==> config.mk <==
export PLATFORM = asap7
export DESIGN_NAME = e203_sysmem_icb_sram_flat
export DESIGN_NICKNAME = d
export VERILOG_FILES = /design/src/rtl/e203_sysmem_icb_sram_if.sv /design/src/rtl/e203_sysmem_icb_sram.sv /design/src/flat_wrapper.sv
export SDC_FILE = /design/constraint.sdc
export NUM_CORES = 1
export LEC_CHECK = 0
export CORE_ASPECT_RATIO = 1.4
export CORE_MARGIN = 1.2
export CORE_UTILIZATION = 55
export CORNER = WC
export CTS_CLUSTER_SIZE = 30
export DETAILED_ROUTE_END_ITERATION = 10
export DONT_BUFFER_PORTS = 1
export PLACE_DENSITY = 0.8
export SKIP_CTS_REPAIR_TIMING = 1
export SLEW_MARGIN = 5
export SYNTH_ARGS = -nofsm -noshare
export SYNTH_HDL_FRONTEND = slang
export SYNTH_SLANG_ARGS = --single-unit
==> constraint.sdc <==
# times in ps, capacitances in fF
create_clock -name clk -period 445 [get_ports clk]
set_input_delay 89 -clock clk [delete_from_list [all_inputs] [get_ports clk]]
set_output_delay 89 -clock clk [all_outputs]
set_load 1 [all_outputs]
==> src/rtl/e203_sysmem_icb_sram_if.sv <==
// ICB command/response bundle for the system-memory SRAM port.
interface e203_sysmem_icb_sram_if #(
  parameter int AW = 32
);
  logic          icb_cmd_valid;
  logic          icb_cmd_ready;
  logic [AW-1:0] icb_cmd_addr;
  logic          icb_cmd_read;
  logic [31:0]   icb_cmd_wdata;
  logic [3:0]    icb_cmd_wmask;
  logic          icb_rsp_valid;
  logic          icb_rsp_ready;
  logic          icb_rsp_err;
  logic [31:0]   icb_rsp_rdata;

  modport master (
    output icb_cmd_valid, icb_cmd_addr, icb_cmd_read, icb_cmd_wdata, icb_cmd_wmask, icb_rsp_ready,
    input  icb_cmd_ready, icb_rsp_valid, icb_rsp_err, icb_rsp_rdata
  );
  modport slave (
    input  icb_cmd_valid, icb_cmd_addr, icb_cmd_read, icb_cmd_wdata, icb_cmd_wmask, icb_rsp_ready,
    output icb_cmd_ready, icb_rsp_valid, icb_rsp_err, icb_rsp_rdata
  );
endinterface

==> src/rtl/e203_sysmem_icb_sram.sv <==
// ICB slave onto a 1-cycle-latency 32-bit SRAM with a small in-order response FIFO.
// Optional: E203_SYSMEM_MISALIGN_ERR_EN turns non-word-aligned addresses into error responses.
module e203_sysmem_icb_sram #(
  parameter int          AW        = 32,
  parameter logic [31:0] BASE_ADDR = 32'h8000_0000,
  parameter int          RAM_AW    = 14,
  parameter int          RSP_DEPTH = 2
) (
  input  logic                clk,
  input  logic                rst_n,
  e203_sysmem_icb_sram_if.slave icb,
  output logic                sram_cs,
  output logic                sram_we,
  output logic [3:0]          sram_wem,
  output logic [RAM_AW-1:0]   sram_addr,
  output logic [31:0]         sram_din,
  input  logic [31:0]         sram_dout,
  output logic                busy
);
  localparam int CW = $clog2(RSP_DEPTH + 1);
  localparam int PW = $clog2(RSP_DEPTH);
  localparam logic [AW-1:0] BASE = AW'(BASE_ADDR);

  logic          hs, pop, in_win;
  logic          s1_valid, s1_read, s1_err;
  logic [CW-1:0] fifo_cnt;
  logic [CW:0]   occ;
  logic [PW-1:0] wptr, rptr;
  logic          err_q   [RSP_DEPTH];
  logic [31:0]   rdata_q [RSP_DEPTH];
  logic          unused_addr_lo;

  function automatic logic [PW-1:0] nxt(input logic [PW-1:0] p);
    return (p == PW'(RSP_DEPTH - 1)) ? '0 : p + 1'b1;
  endfunction

  assign hs  = icb.icb_cmd_valid & icb.icb_cmd_ready;
  assign pop = icb.icb_rsp_valid & icb.icb_rsp_ready;

  // Entries in flight (s1) reserve a FIFO slot, so a push can never overflow.
  assign occ = {1'b0, fifo_cnt} + (CW+1)'(s1_valid) - (CW+1)'(pop);
  assign icb.icb_cmd_ready = (occ < (CW+1)'(RSP_DEPTH));

`ifdef E203_SYSMEM_MISALIGN_ERR_EN
  assign in_win = (icb.icb_cmd_addr[AW-1:RAM_AW+2] == BASE[AW-1:RAM_AW+2])
                & (icb.icb_cmd_addr[1:0] == 2'b00);
  assign unused_addr_lo = 1'b0;
`else
  assign in_win = (icb.icb_cmd_addr[AW-1:RAM_AW+2] == BASE[AW-1:RAM_AW+2]);
  assign unused_addr_lo = ^icb.icb_cmd_addr[1:0];
`endif

  assign sram_cs   = hs & in_win;
  assign sram_we   = ~icb.icb_cmd_read;
  assign sram_wem  = icb.icb_cmd_read ? 4'b0 : icb.icb_cmd_wmask;
  assign sram_addr = icb.icb_cmd_addr[RAM_AW+1:2];
  assign sram_din  = icb.icb_cmd_wdata;

  always_ff @(posedge clk) begin
    if (!rst_n) begin
      s1_valid <= 1'b0;
      s1_read  <= 1'b0;
      s1_err   <= 1'b0;
      fifo_cnt <= '0;
      wptr     <= '0;
      rptr     <= '0;
      for (int i = 0; i < RSP_DEPTH; i++) begin
        err_q[i]   <= 1'b0;
        rdata_q[i] <= 32'h0;
      end
    end else begin
      s1_valid <= hs;
      if (hs) begin
        s1_read <= icb.icb_cmd_read;
        s1_err  <= ~in_win;
      end
      // SRAM data is valid exactly in the s1 cycle, so it is captured here.
      if (s1_valid) begin
        err_q[wptr]   <= s1_err;
        rdata_q[wptr] <= (s1_read & ~s1_err) ? sram_dout : 32'h0;
        wptr          <= nxt(wptr);
      end
      if (pop) rptr <= nxt(rptr);
      case ({s1_valid, pop})
        2'b10:   fifo_cnt <= fifo_cnt + 1'b1;
        2'b01:   fifo_cnt <= fifo_cnt - 1'b1;
        default: fifo_cnt <= fifo_cnt;
      endcase
    end
  end

  assign icb.icb_rsp_valid = (fifo_cnt != '0);
  assign icb.icb_rsp_err   = icb.icb_rsp_valid ? err_q[rptr]   : 1'b0;
  assign icb.icb_rsp_rdata = icb.icb_rsp_valid ? rdata_q[rptr] : 32'h0;
  assign busy = s1_valid | (fifo_cnt != '0);
endmodule

==> src/flat_wrapper.sv <==
// flat-port wrapper written by rule: the top's interface ports become plain ports
module e203_sysmem_icb_sram_flat 
#(
  parameter int          AW        = 32,
  parameter logic [31:0] BASE_ADDR = 32'h8000_0000,
  parameter int          RAM_AW    = 14,
  parameter int          RSP_DEPTH = 2
)
  (clk, rst_n, sram_cs, sram_we, sram_wem, sram_addr, sram_din, sram_dout, busy, icb_icb_cmd_valid, icb_icb_cmd_addr, icb_icb_cmd_read, icb_icb_cmd_wdata, icb_icb_cmd_wmask, icb_icb_rsp_ready, icb_icb_cmd_ready, icb_icb_rsp_valid, icb_icb_rsp_err, icb_icb_rsp_rdata);
  e203_sysmem_icb_sram_if #(.AW(AW)) icb_i ();
  input  logic clk;
  input  logic rst_n;
  output logic sram_cs;
  output logic sram_we;
  output logic [3:0] sram_wem;
  output logic [RAM_AW-1:0] sram_addr;
  output logic [31:0] sram_din;
  input  logic [31:0] sram_dout;
  output logic busy;
  input wire logic [$bits(icb_i.icb_cmd_valid)-1:0] icb_icb_cmd_valid;
  input wire logic [$bits(icb_i.icb_cmd_addr)-1:0] icb_icb_cmd_addr;
  input wire logic [$bits(icb_i.icb_cmd_read)-1:0] icb_icb_cmd_read;
  input wire logic [$bits(icb_i.icb_cmd_wdata)-1:0] icb_icb_cmd_wdata;
  input wire logic [$bits(icb_i.icb_cmd_wmask)-1:0] icb_icb_cmd_wmask;
  input wire logic [$bits(icb_i.icb_rsp_ready)-1:0] icb_icb_rsp_ready;
  output wire logic [$bits(icb_i.icb_cmd_ready)-1:0] icb_icb_cmd_ready;
  output wire logic [$bits(icb_i.icb_rsp_valid)-1:0] icb_icb_rsp_valid;
  output wire logic [$bits(icb_i.icb_rsp_err)-1:0] icb_icb_rsp_err;
  output wire logic [$bits(icb_i.icb_rsp_rdata)-1:0] icb_icb_rsp_rdata;
  assign icb_i.icb_cmd_valid = icb_icb_cmd_valid;
  assign icb_i.icb_cmd_addr = icb_icb_cmd_addr;
  assign icb_i.icb_cmd_read = icb_icb_cmd_read;
  assign icb_i.icb_cmd_wdata = icb_icb_cmd_wdata;
  assign icb_i.icb_cmd_wmask = icb_icb_cmd_wmask;
  assign icb_i.icb_rsp_ready = icb_icb_rsp_ready;
  assign icb_icb_cmd_ready = icb_i.icb_cmd_ready;
  assign icb_icb_rsp_valid = icb_i.icb_rsp_valid;
  assign icb_icb_rsp_err = icb_i.icb_rsp_err;
  assign icb_icb_rsp_rdata = icb_i.icb_rsp_rdata;
  e203_sysmem_icb_sram #(.AW(AW), .BASE_ADDR(BASE_ADDR), .RAM_AW(RAM_AW), .RSP_DEPTH(RSP_DEPTH)) u_core (.clk(clk), .rst_n(rst_n), .icb(icb_i), .sram_cs(sram_cs), .sram_we(sram_we), .sram_wem(sram_wem), .sram_addr(sram_addr), .sram_din(sram_din), .sram_dout(sram_dout), .busy(busy));
endmodule
==> run_results.csv, run 1 <==
group,metric,value,unit
outcome,status,"finished, final reports clean",
detailed_routing,dr.pass1.iters,4,
sta,fmax,2270,MHz
place,dpl.hpwl,732,um
place,gp_congestion,0.537,
global_routing,grt_pass1_vias,3556,
place,pre_cts_ws,64.1,ps
clock_tree,cts.sinks,74,
sta,post-route-period-util,0.990,
clock_tree,root_buffer,"BUFx4",
place,placed_area,51.8,um^2
logic_synthesis,syn_area,58.9,um^2
layout,nets,546,
logic_synthesis,synth_top_area_cell,"DFFHQNx1",
logic_synthesis,ys_seq_elements,74,
detailed_routing,wl_per_cell,2.12,um
sta,rsz0062_at_grt,"true",
layout,most-common-layout-cells,"74 x INVx1, 73 x DFFHQNx1, 68 x AND3x1",
logic_synthesis,syn_area_per_cell,0.111,um^2
die,die_height,14.6,um
sta,skew,6.48,ps
setup_path,endpoint_kind,"primary output",
layout,design_area,56.4,um^2
detailed_routing,m4_length,131,um
setup_path,worstPathArrival,351,ps
sta,setup_viol,0,
setup_path,reg2regPathDepth,4,
global_routing,grt_first_pass_wirelength,1690,um
setup_path,crit_path_start_kind,"register",
power_and_ir_drop,p_leak,757,nW
setup_path,reg2reg_to,"u_core.rdata_q[1][27]",
layout,drive_above_1_share,0.331,
clock_tree,cts.clk_slew.worst_paths,35,ps
global_routing,grt_use_total,0.0813,
logic_synthesis,synth_cell_types,22,
detailed_routing,drc_errors,0,
layout,fillers,557,
power_and_ir_drop,vdd_drop_max,1.37,mV
die,core_area,103,um^2
min_path,hold_depth,1,
die,die_x,11.1,um
min_path,hp-start,"sram_dout[0]",
sta,worstMarginPinSlew,203,ps
layout,final_common_cell,"INVx1",
power_and_ir_drop,power_density,5000,nW/um^2
min_path,min_to,"u_core.rdata_q[0][0]",
detailed_routing,drt-initial-drc-count,75,
detailed_routing,m3_length,551,um
detailed_routing,drtAntennaViolNets,0,
detailed_routing,wl,1130,um
die,initial_utilization,0.570,
clock_tree,h-tree-depth,3,
run,maxCapViolCount,0,
logic_synthesis,synthCells,532,
layout,areaGrowthSynthToFinish,-4.24,%
logic_synthesis,ys_seq_area_frac,0.367,
setup_path,cp.required,356,ps
layout,multi_input_area,23.2,um^2
setup_path,r2r_start,"u_core.wptr",
logic_synthesis,synth_top_area_frac,0.367,
die,die-area,163,um^2
clock_tree,numCtsBuffers,9,
global_routing,overflow,0,
sta,report.final.slew_viol_count,0,
die,rows,44,
logic_synthesis,syn_nets,637,
clock_tree,clk_latency,90,ps
detailed_routing,vias,3888,
place,port_buffers,0,
layout,antenna_cells,0,
setup_path,path_max_fanout,6,
sta,worst_slack,4.62,ps
logic_synthesis,ys_warn_count,1,
detailed_routing,wl_m2,344,um
detailed_routing,vias_per_cell,7.31,
setup_path,rrSetupSlack,66,ps
layout,seq_area,21.6,um^2
setup_path,startpoint,"u_core.fifo_cnt[1]",
power_and_ir_drop,power,0.000282,W
setup_path,critPathKind,"register to primary output",
sta,slew_headroom,0.366,
global_routing,grt_max_degree,46,
sta,hold_viol,0,
clock_tree,cts_max_path_buffers,2,
logic_synthesis,synth.top_cells.by_area,"DFFHQNx1 37%, BUFx2 17%, AND3x1 10%",
die,pin_count,193,
clock_tree,cts_tree,"done",
sta,period_minus_slack,440,ps
min_path,hold_path.class,"input pin to register",
[cell type report]
| type | instances | area share |
|---|---|---|
| repair buffers | 44 | 0.0763 |
| multi-input cells | 238 | 0.412 |
| flip-flops and latches | 74 | 0.383 |
| clock buffers | 12 | 0.0233 |
| inverters | 74 | 0.0574 |
| clock inverters | 2 | 0.00259 |
| well taps | 88 | 0.0455 |
[per-layer routing]
layer,GRT usage,up-vias,part of all wire
M3,0.165,286,0.49
M7,0,-,0
M4,0.0331,163,0.12
M5,0.0510,12,0.086
M1,-,1455,-
M6,0.00238,0,0.0027
M2,0.148,1972,0.31
[how the worst max path moves through the flow]
stage                             to  cells past startpoint
6_report                     sram_cs                      4
5_1_grt                      sram_cs                      4
4_1_cts        icb_icb_rsp_rdata[26]                      3
3_5_place_dp                 sram_cs                      4
3_3_place_gp                 sram_cs                      4
2_1_floorplan                sram_cs                      4
[state kept, by name, summed over array words and instances (netlist names), named ones only]
register,flops
u_core.rdata_q,64
u_core.s1_err,1
u_core.rptr,1
u_core.s1_read,1
u_core.err_q,2
u_core.wptr,1
u_core.fifo_cnt,2
u_core.s1_valid,1
[through the flow]
stage	setup TNS (ps)	instances	hold slack [ps]	util
finish	0	532	5.49	0.546
global placement	0	485	98.5	0.501
CTS	-749	499	-1.94	0.515
detailed placement	0	485	101	0.501
floorplan	0	532	99.2	-
global route	-118	532	0.0298	0.546
[cell usage after synthesis]
| cell | n |
|---|---|
| BUFx2 | 135 |
| DFFHQNx1 | 74 |
| INVx1 | 74 |
| AND3x1 | 68 |
| NAND2x1 | 37 |
| OA211x2 | 35 |
| OR2x2 | 34 |
| AO32x1 | 32 |
| BUFx3 | 10 |
| AND2x2 | 8 |
| OA21x2 | 7 |
| AO21x1 | 3 |
| OR3x1 | 3 |
| OR4x1 | 3 |
| NOR2x1 | 2 |
| AND3x2 | 1 |
| AO22x1 | 1 |
| AOI21x1 | 1 |
| BUFx6f | 1 |
| OR5x1 | 1 |
| XNOR2x2 | 1 |
| XOR2x2 | 1 |
[logic make-up (layout without fill, tap and decap cells)]
kind of cell / after synthesis / count (layout) / synth area share
AO/OA/AOI/OAI: 79 / 79 / 0.154
buffers and inverters: 220 / 132 / 0.240
XOR/XNOR: 2 / 2 / 0.00545
AND/OR/NAND/NOR: 157 / 157 / 0.235
flip-flops: 74 / 74 / 0.367
[power by group]
part	internal [W]	total, W	switching [W]	leakage (nW)
Clock	0.0000422	0.0000932	0.0000510	24.0
Sequential	0.000158	0.000160	0.00000164	189
Combinational	0.0000134	0.0000290	0.0000151	544
[worst max-delay path, cell delays in order, from the launching register on]
cell and delay (ps):
DFFHQNx1 109, AO21x1 48, AO21x2 47, NAND2x1 30
NOR2x1 27
Note: power is estimated with default switching activity, not from simulation.
==> run 2, diff against run 1 <==
--- a/config.mk
+++ b/config.mk
@@ -12,7 +12,7 @@
 export CTS_CLUSTER_SIZE = 30
 export DETAILED_ROUTE_END_ITERATION = 10
 export DONT_BUFFER_PORTS = 1
-export PLACE_DENSITY = 0.8
+export PLACE_DENSITY = 0.79
 export SKIP_CTS_REPAIR_TIMING = 1
 export SLEW_MARGIN = 5
 export SYNTH_ARGS = -nofsm -noshare
==> run_results.csv, run 2 (synthesis results as in run 1) <==
group,metric,value,unit
outcome,status,"finished, final reports clean",
setup_path,critPathKind,"register to primary output",
min_path,hold_path.class,"input pin to register",
detailed_routing,wl_m2,348,um
clock_tree,cts.clk_slew.worst_paths,35,ps
setup_path,path_cells,"OA21x2, AO21x2, NAND2x2, NOR2x1",
setup_path,max_stage_delay,110,ps
die,die_height,14.6,um
setup_path,path_max_fanout,6,
setup_path,worstPathArrival,356,ps
detailed_routing,drtAntennaViolNets,0,
detailed_routing,m3_length,576,um
global_routing,grt_max_degree,46,
place,port_buffers,0,
setup_path,reg2regPathDepth,4,
clock_tree,cts_tree,"done",
setup_path,cp_num_cells,4,
clock_tree,h-tree-depth,3,
layout,largest_register_ffs,64,
clock_tree,cts_max_path_buffers,2,
run,maxCapViolCount,0,
layout,max_flop_register,"u_core.rdata_q",
global_routing,grt_use_total,0.0795,
layout,areaGrowthSynthToFinish,-1.81,%
setup_path,crit_buf_inv,0,
sta,fmax,2250,MHz
clock_tree,clk_latency,92,ps
global_routing,overflow,0,
detailed_routing,vias_per_cell,7.13,
layout,nets,554,
sta,period_minus_slack,445,ps
die,die-area,163,um^2
detailed_routing,vias,3864,
setup_path,reg2reg_to,"u_core.rdata_q[1][0]",
place,gp_congestion,0.552,
die,pin_count,193,
power_and_ir_drop,p_leak,781,nW
sta,skew,6.24,ps
sta,post-route-period-util,0.999,
power_and_ir_drop,power,0.000319,W
clock_tree,numCtsBuffers,9,
layout,most-common-layout-cells,"74 x INVx1, 73 x DFFHQNx1, 68 x AND3x1",
detailed_routing,drt-initial-drc-count,96,
detailed_routing,dr.pass1.iters,4,
detailed_routing,m4_length,137,um
sta,setup_viol,0,
layout,antenna_cells,0,
setup_path,cp.required,356,ps
setup_path,crit_path_start_kind,"register",
layout,instances_no_fill,542,
min_path,min_to,"u_core.rdata_q[0][11]",
layout,fillers,533,
place,dpl.hpwl,716,um
sta,worst_slack,0.235,ps
die,die_x,11.1,um
setup_path,crit_path_top_delay_cell,"DFFHQNx1",
clock_tree,root_buffer,"BUFx4",
layout,top_regs,"u_core.rdata_q x64, u_core.err_q x2, u_core.fifo_cnt x2",
sta,slew_headroom,0.378,
setup_path,r2r_start,"u_core.wptr",
detailed_routing,drc_errors,0,
die,initial_utilization,0.570,
sta,setup_tns,0,ps
detailed_routing,wl_per_cell,2.12,um
sta,worstMarginPinSlew,199,ps
clock_tree,cts.sinks,74,
sta,report.final.slew_viol_count,0,
layout,drive_above_1_share,0.348,
place,pre_cts_ws,63.7,ps
setup_path,endpoint_kind,"primary output",
power_and_ir_drop,vdd_drop_max,2.29,mV
sta,hold_viol,0,
global_routing,grt_pass1_vias,3430,
die,rows,44,
die,core_area,103,um^2
sta,rsz0062_at_grt,"true",
min_path,hold_depth,1,
setup_path,cp_top_family,"flip-flops",
place,placed_cells,485,
setup_path,rrSetupSlack,71,ps
min_path,hp-start,"sram_dout[11]",
global_routing,grt_first_pass_wirelength,1630,um
layout,final_common_cell,"INVx1",
sta,hold_slack,5.82,ps
detailed_routing,wl,1150,um
power_and_ir_drop,power_density,5520,nW/um^2
[run 2: cell types whose count changed in the layout (fill, tap and decap cells not counted), sizes merged]
cell  change
INV       -1
BUF      +11
[run 2: worst max-delay path by stage]
stage,from,to
6_report,u_core.fifo_cnt[0],sram_cs
5_1_grt,u_core.fifo_cnt[0],sram_cs
4_1_cts,register,icb_icb_rsp_rdata[1]
3_5_place_dp,icb_icb_cmd_addr[29],sram_cs
3_3_place_gp,icb_icb_cmd_addr[29],sram_cs
2_1_floorplan,icb_icb_cmd_addr[29],sram_cs
[run 2: cell type report]
type,count,area (um^2),area share
Clock inverter,1,0.0729,0.00126
Sequential cell,74,21.6,0.374
Multi-Input combinational cell,238,23.3,0.402
Tap cell,88,2.57,0.0444
Inverter,74,3.24,0.0560
Timing Repair Buffer,52,4.86,0.0840
Clock buffer,15,2.20,0.0381
[run 2: metal layers]
| metal | GRT usage | part of all wire | up-vias |
|---|---|---|---|
| M4 | 0.0380 | 0.12 | 145 |
| M7 | 0 | 0 | - |
| M1 | - | - | 1473 |
| M2 | 0.147 | 0.30 | 1969 |
| M3 | 0.155 | 0.50 | 271 |
| M6 | 0.00119 | 0 | 0 |
| M5 | 0.0508 | 0.074 | 6 |
[run 2: through the flow]
step                      cell area (um^2)   util
final                                 57.8  0.560
after global routing                  57.8  0.560
after CTS                             54.0  0.523
after detailed placement              51.7  0.501
after global placement                51.7  0.501
after floorplan                       58.9      -
[run 2: power breakdown]
group	total (W)	internal (W)	switching, W
clock network	0.000129	0.0000751	0.0000542
registers	0.000160	0.000158	0.00000161
logic	0.0000302	0.0000140	0.0000157
total	0.000319	0.000247	0.0000715
==> run 3, diff against run 2 <==
--- a/config.mk
+++ b/config.mk
@@ -5,6 +5,7 @@
 export SDC_FILE = /design/constraint.sdc
 export NUM_CORES = 1
 export LEC_CHECK = 0
+export ABC_AREA = 1
 export CORE_ASPECT_RATIO = 1.4
 export CORE_MARGIN = 1.2
 export CORE_UTILIZATION = 55
==> run_results.csv, run 3 <==
group,metric,value,unit
power_and_ir_drop,power,0.000302,W
sta,worstMarginPinSlew,204,ps
logic_synthesis,syn_area_per_cell,0.122,um^2
logic_synthesis,ys_seq_elements,74,
logic_synthesis,yosys_most_used_dff,"DFFHQNx1",
setup_path,crit_path_start_kind,"register",
layout,final_common_cell,"INVx1",
layout,max_flop_register,"u_core.rdata_q",
layout,antenna_cells,0,
outcome,status,"finished, final reports clean",
logic_synthesis,synth_most_common_cell,"BUFx2",
global_routing,grt_use_total,0.0786,
logic_synthesis,synth_top_area_frac,0.372,
sta,skew,6.02,ps
clock_tree,cts_max_path_buffers,2,
detailed_routing,dr.pass1.iters,4,
clock_tree,numCtsBuffers,9,
sta,period_minus_slack,441,ps
min_path,hold_path.class,"input pin to register",
logic_synthesis,synth.top_cells.by_area,"DFFHQNx1 37%, AO22x2 15%, BUFx2 12%",
die,initial_utilization,0.568,
sta,rsz0062_at_grt,"true",
setup_path,path_max_fanout,16,
place,placed_area,52.8,um^2
layout,nets,505,
logic_synthesis,ys_warn_count,1,
detailed_routing,vias_per_cell,7.12,
setup_path,cp.required,356,ps
run,maxCapViolCount,0,
power_and_ir_drop,power_density,5380,nW/um^2
place,port_buffers,0,
layout,fillers,538,
global_routing,grt_max_degree,38,
logic_synthesis,syn_nets,580,
logic_synthesis,syn_area,58.0,um^2
layout,top_regs,"u_core.rdata_q x64, u_core.err_q x2, u_core.fifo_cnt x2",
layout,fin_util,0.550,
logic_synthesis,ys_seq_area_frac,0.372,
sta,slew_headroom,0.362,
die,core_area,102,um^2
sta,fmax,2270,MHz
die,rows,44,
place,placed_cells,463,
layout,instances_no_fill,493,
power_and_ir_drop,vdd_drop_max,1.39,mV
sta,report.final.slew_viol_count,0,
clock_tree,cts.clk_slew.worst_paths,34,ps
sta,hold_viol,0,
global_routing,overflow,0,
clock_tree,h-tree-depth,3,
clock_tree,cts_tree,"done",
sta,post-route-period-util,0.992,
layout,drive_above_1_share,0.388,
logic_synthesis,synth_common_cells,"99 x BUFx2, 76 x INVx1, 74 x DFFHQNx1, 60 x AO22x2, 40 x NAND2x1",
detailed_routing,drtAntennaViolNets,0,
clock_tree,cts.sinks,74,
die,die_x,11.1,um
detailed_routing,wl_per_cell,2.23,um
layout,most-common-layout-cells,"74 x INVx1, 70 x DFFHQNx1, 60 x AO22x2",
setup_path,endpoint_kind,"primary output",
place,gp_congestion,0.549,
logic_synthesis,synthCells,475,
die,die-area,161,um^2
global_routing,grt_first_pass_wirelength,1590,um
power_and_ir_drop,p_leak,705,nW
detailed_routing,drc_errors,0,
detailed_routing,wl,1100,um
clock_tree,clk_latency,91,ps
place,dpl.hpwl,702,um
die,die_height,14.5,um
logic_synthesis,synth_top_area_cell,"DFFHQNx1",
setup_path,critPathKind,"register to primary output",
detailed_routing,drt-initial-drc-count,81,
layout,areaGrowthSynthToFinish,-3.22,%
detailed_routing,vias,3508,
logic_synthesis,async_flop_share,0,
layout,largest_register_ffs,64,
sta,setup_viol,0,
global_routing,grt_pass1_vias,3309,
layout,design_area,56.1,um^2
setup_path,worstPathArrival,353,ps
clock_tree,root_buffer,"BUFx4",
logic_synthesis,synth_cell_types,25,
die,pin_count,193,
-- run 3: cell types whose count changed after synthesis, sizes merged, moves of 3 or more --
cell / delta
AND3: -33
AO22: +65
AO32: -32
BUF: -38
INV: +4
NAND2: +4
NOR2: +16
OA21: -6
OAI21: +5
OR2: -33
OR4: -3
-- run 3: worst paths after layout --
kind                        start                    end  slack, ps  cells past startpoint
min reg2reg  u_core.rdata_q[1][3]   u_core.rdata_q[1][3]         95                      2
max            u_core.fifo_cnt[1]   icb_icb_rsp_rdata[9]          4                      3
min                         rst_n        u_core.s1_valid         14                      2
max reg2reg       u_core.s1_valid  u_core.rdata_q[0][13]         59                      5
-- run 3: report_power, final --
| group | total (W) | switching [W] | internal (W) |
|---|---|---|---|
| Clock | 0.0000938 | 0.0000528 | 0.0000409 |
| Combinational | 0.0000448 | 0.0000264 | 0.0000179 |
| Sequential | 0.000163 | 0.00000391 | 0.000159 |
| Total | 0.000302 | 0.0000832 | 0.000218 |
-- run 3: area by class of cell --
class / instances / area, um^2 / share of cell area
multi-input cells: 218 / 24.9 / 0.445
flip-flops and latches: 74 / 21.7 / 0.386
clock inverters: 4 / 0.292 / 0.00520
inverters: 78 / 3.47 / 0.0618
clock buffers: 12 / 1.27 / 0.0226
well taps: 88 / 2.57 / 0.0457
repair buffers: 19 / 1.92 / 0.0343
-- run 3: critical path, stage by stage, from the launching register on --
cell	delay [ps]
DFFHQNx2	112
BUFx6f	41
NAND2x2	47
OA211x2	58
-- run 3: cell families (layout without fill, tap and decap cells) --
family                    count (synthesis)  after routing  share of synthesized area
DFF                                      74             74                      0.372
buffers and inverters                   186            113                      0.205
xor gates and xnor gates                  1              1                    0.00277
and+or+nand+nor                         104            107                      0.166
AOI/OAI and AO/OA                       110            110                      0.253
-- run 3: through the flow --
| stage | setup TNS (ps) | hold WS, ps | worst slack, ps |
|---|---|---|---|
| floorplan | 0 | 92.3 | 89.4 |
| global placement | 0 | 90.7 | 56.1 |
| detailed placement | 0 | 91.3 | 47.9 |
| CTS | -1231 | -13.7 | -58.9 |
| global route | -216 | 7.56 | -11.2 |
| finish | 0 | 14.4 | 3.50 |
-- run 3: layer usage --
| metal | vias up | global-route usage | routed length (um) |
|---|---|---|---|
| M1 | 1344 | - | - |
| M7 | - | 0 | 0 |
| M4 | 109 | 0.0393 | 108 |
| M6 | 0 | 0.00403 | 4 |
| M2 | 1809 | 0.155 | 395 |
| M5 | 16 | 0.0402 | 69 |
| M3 | 230 | 0.150 | 522 |
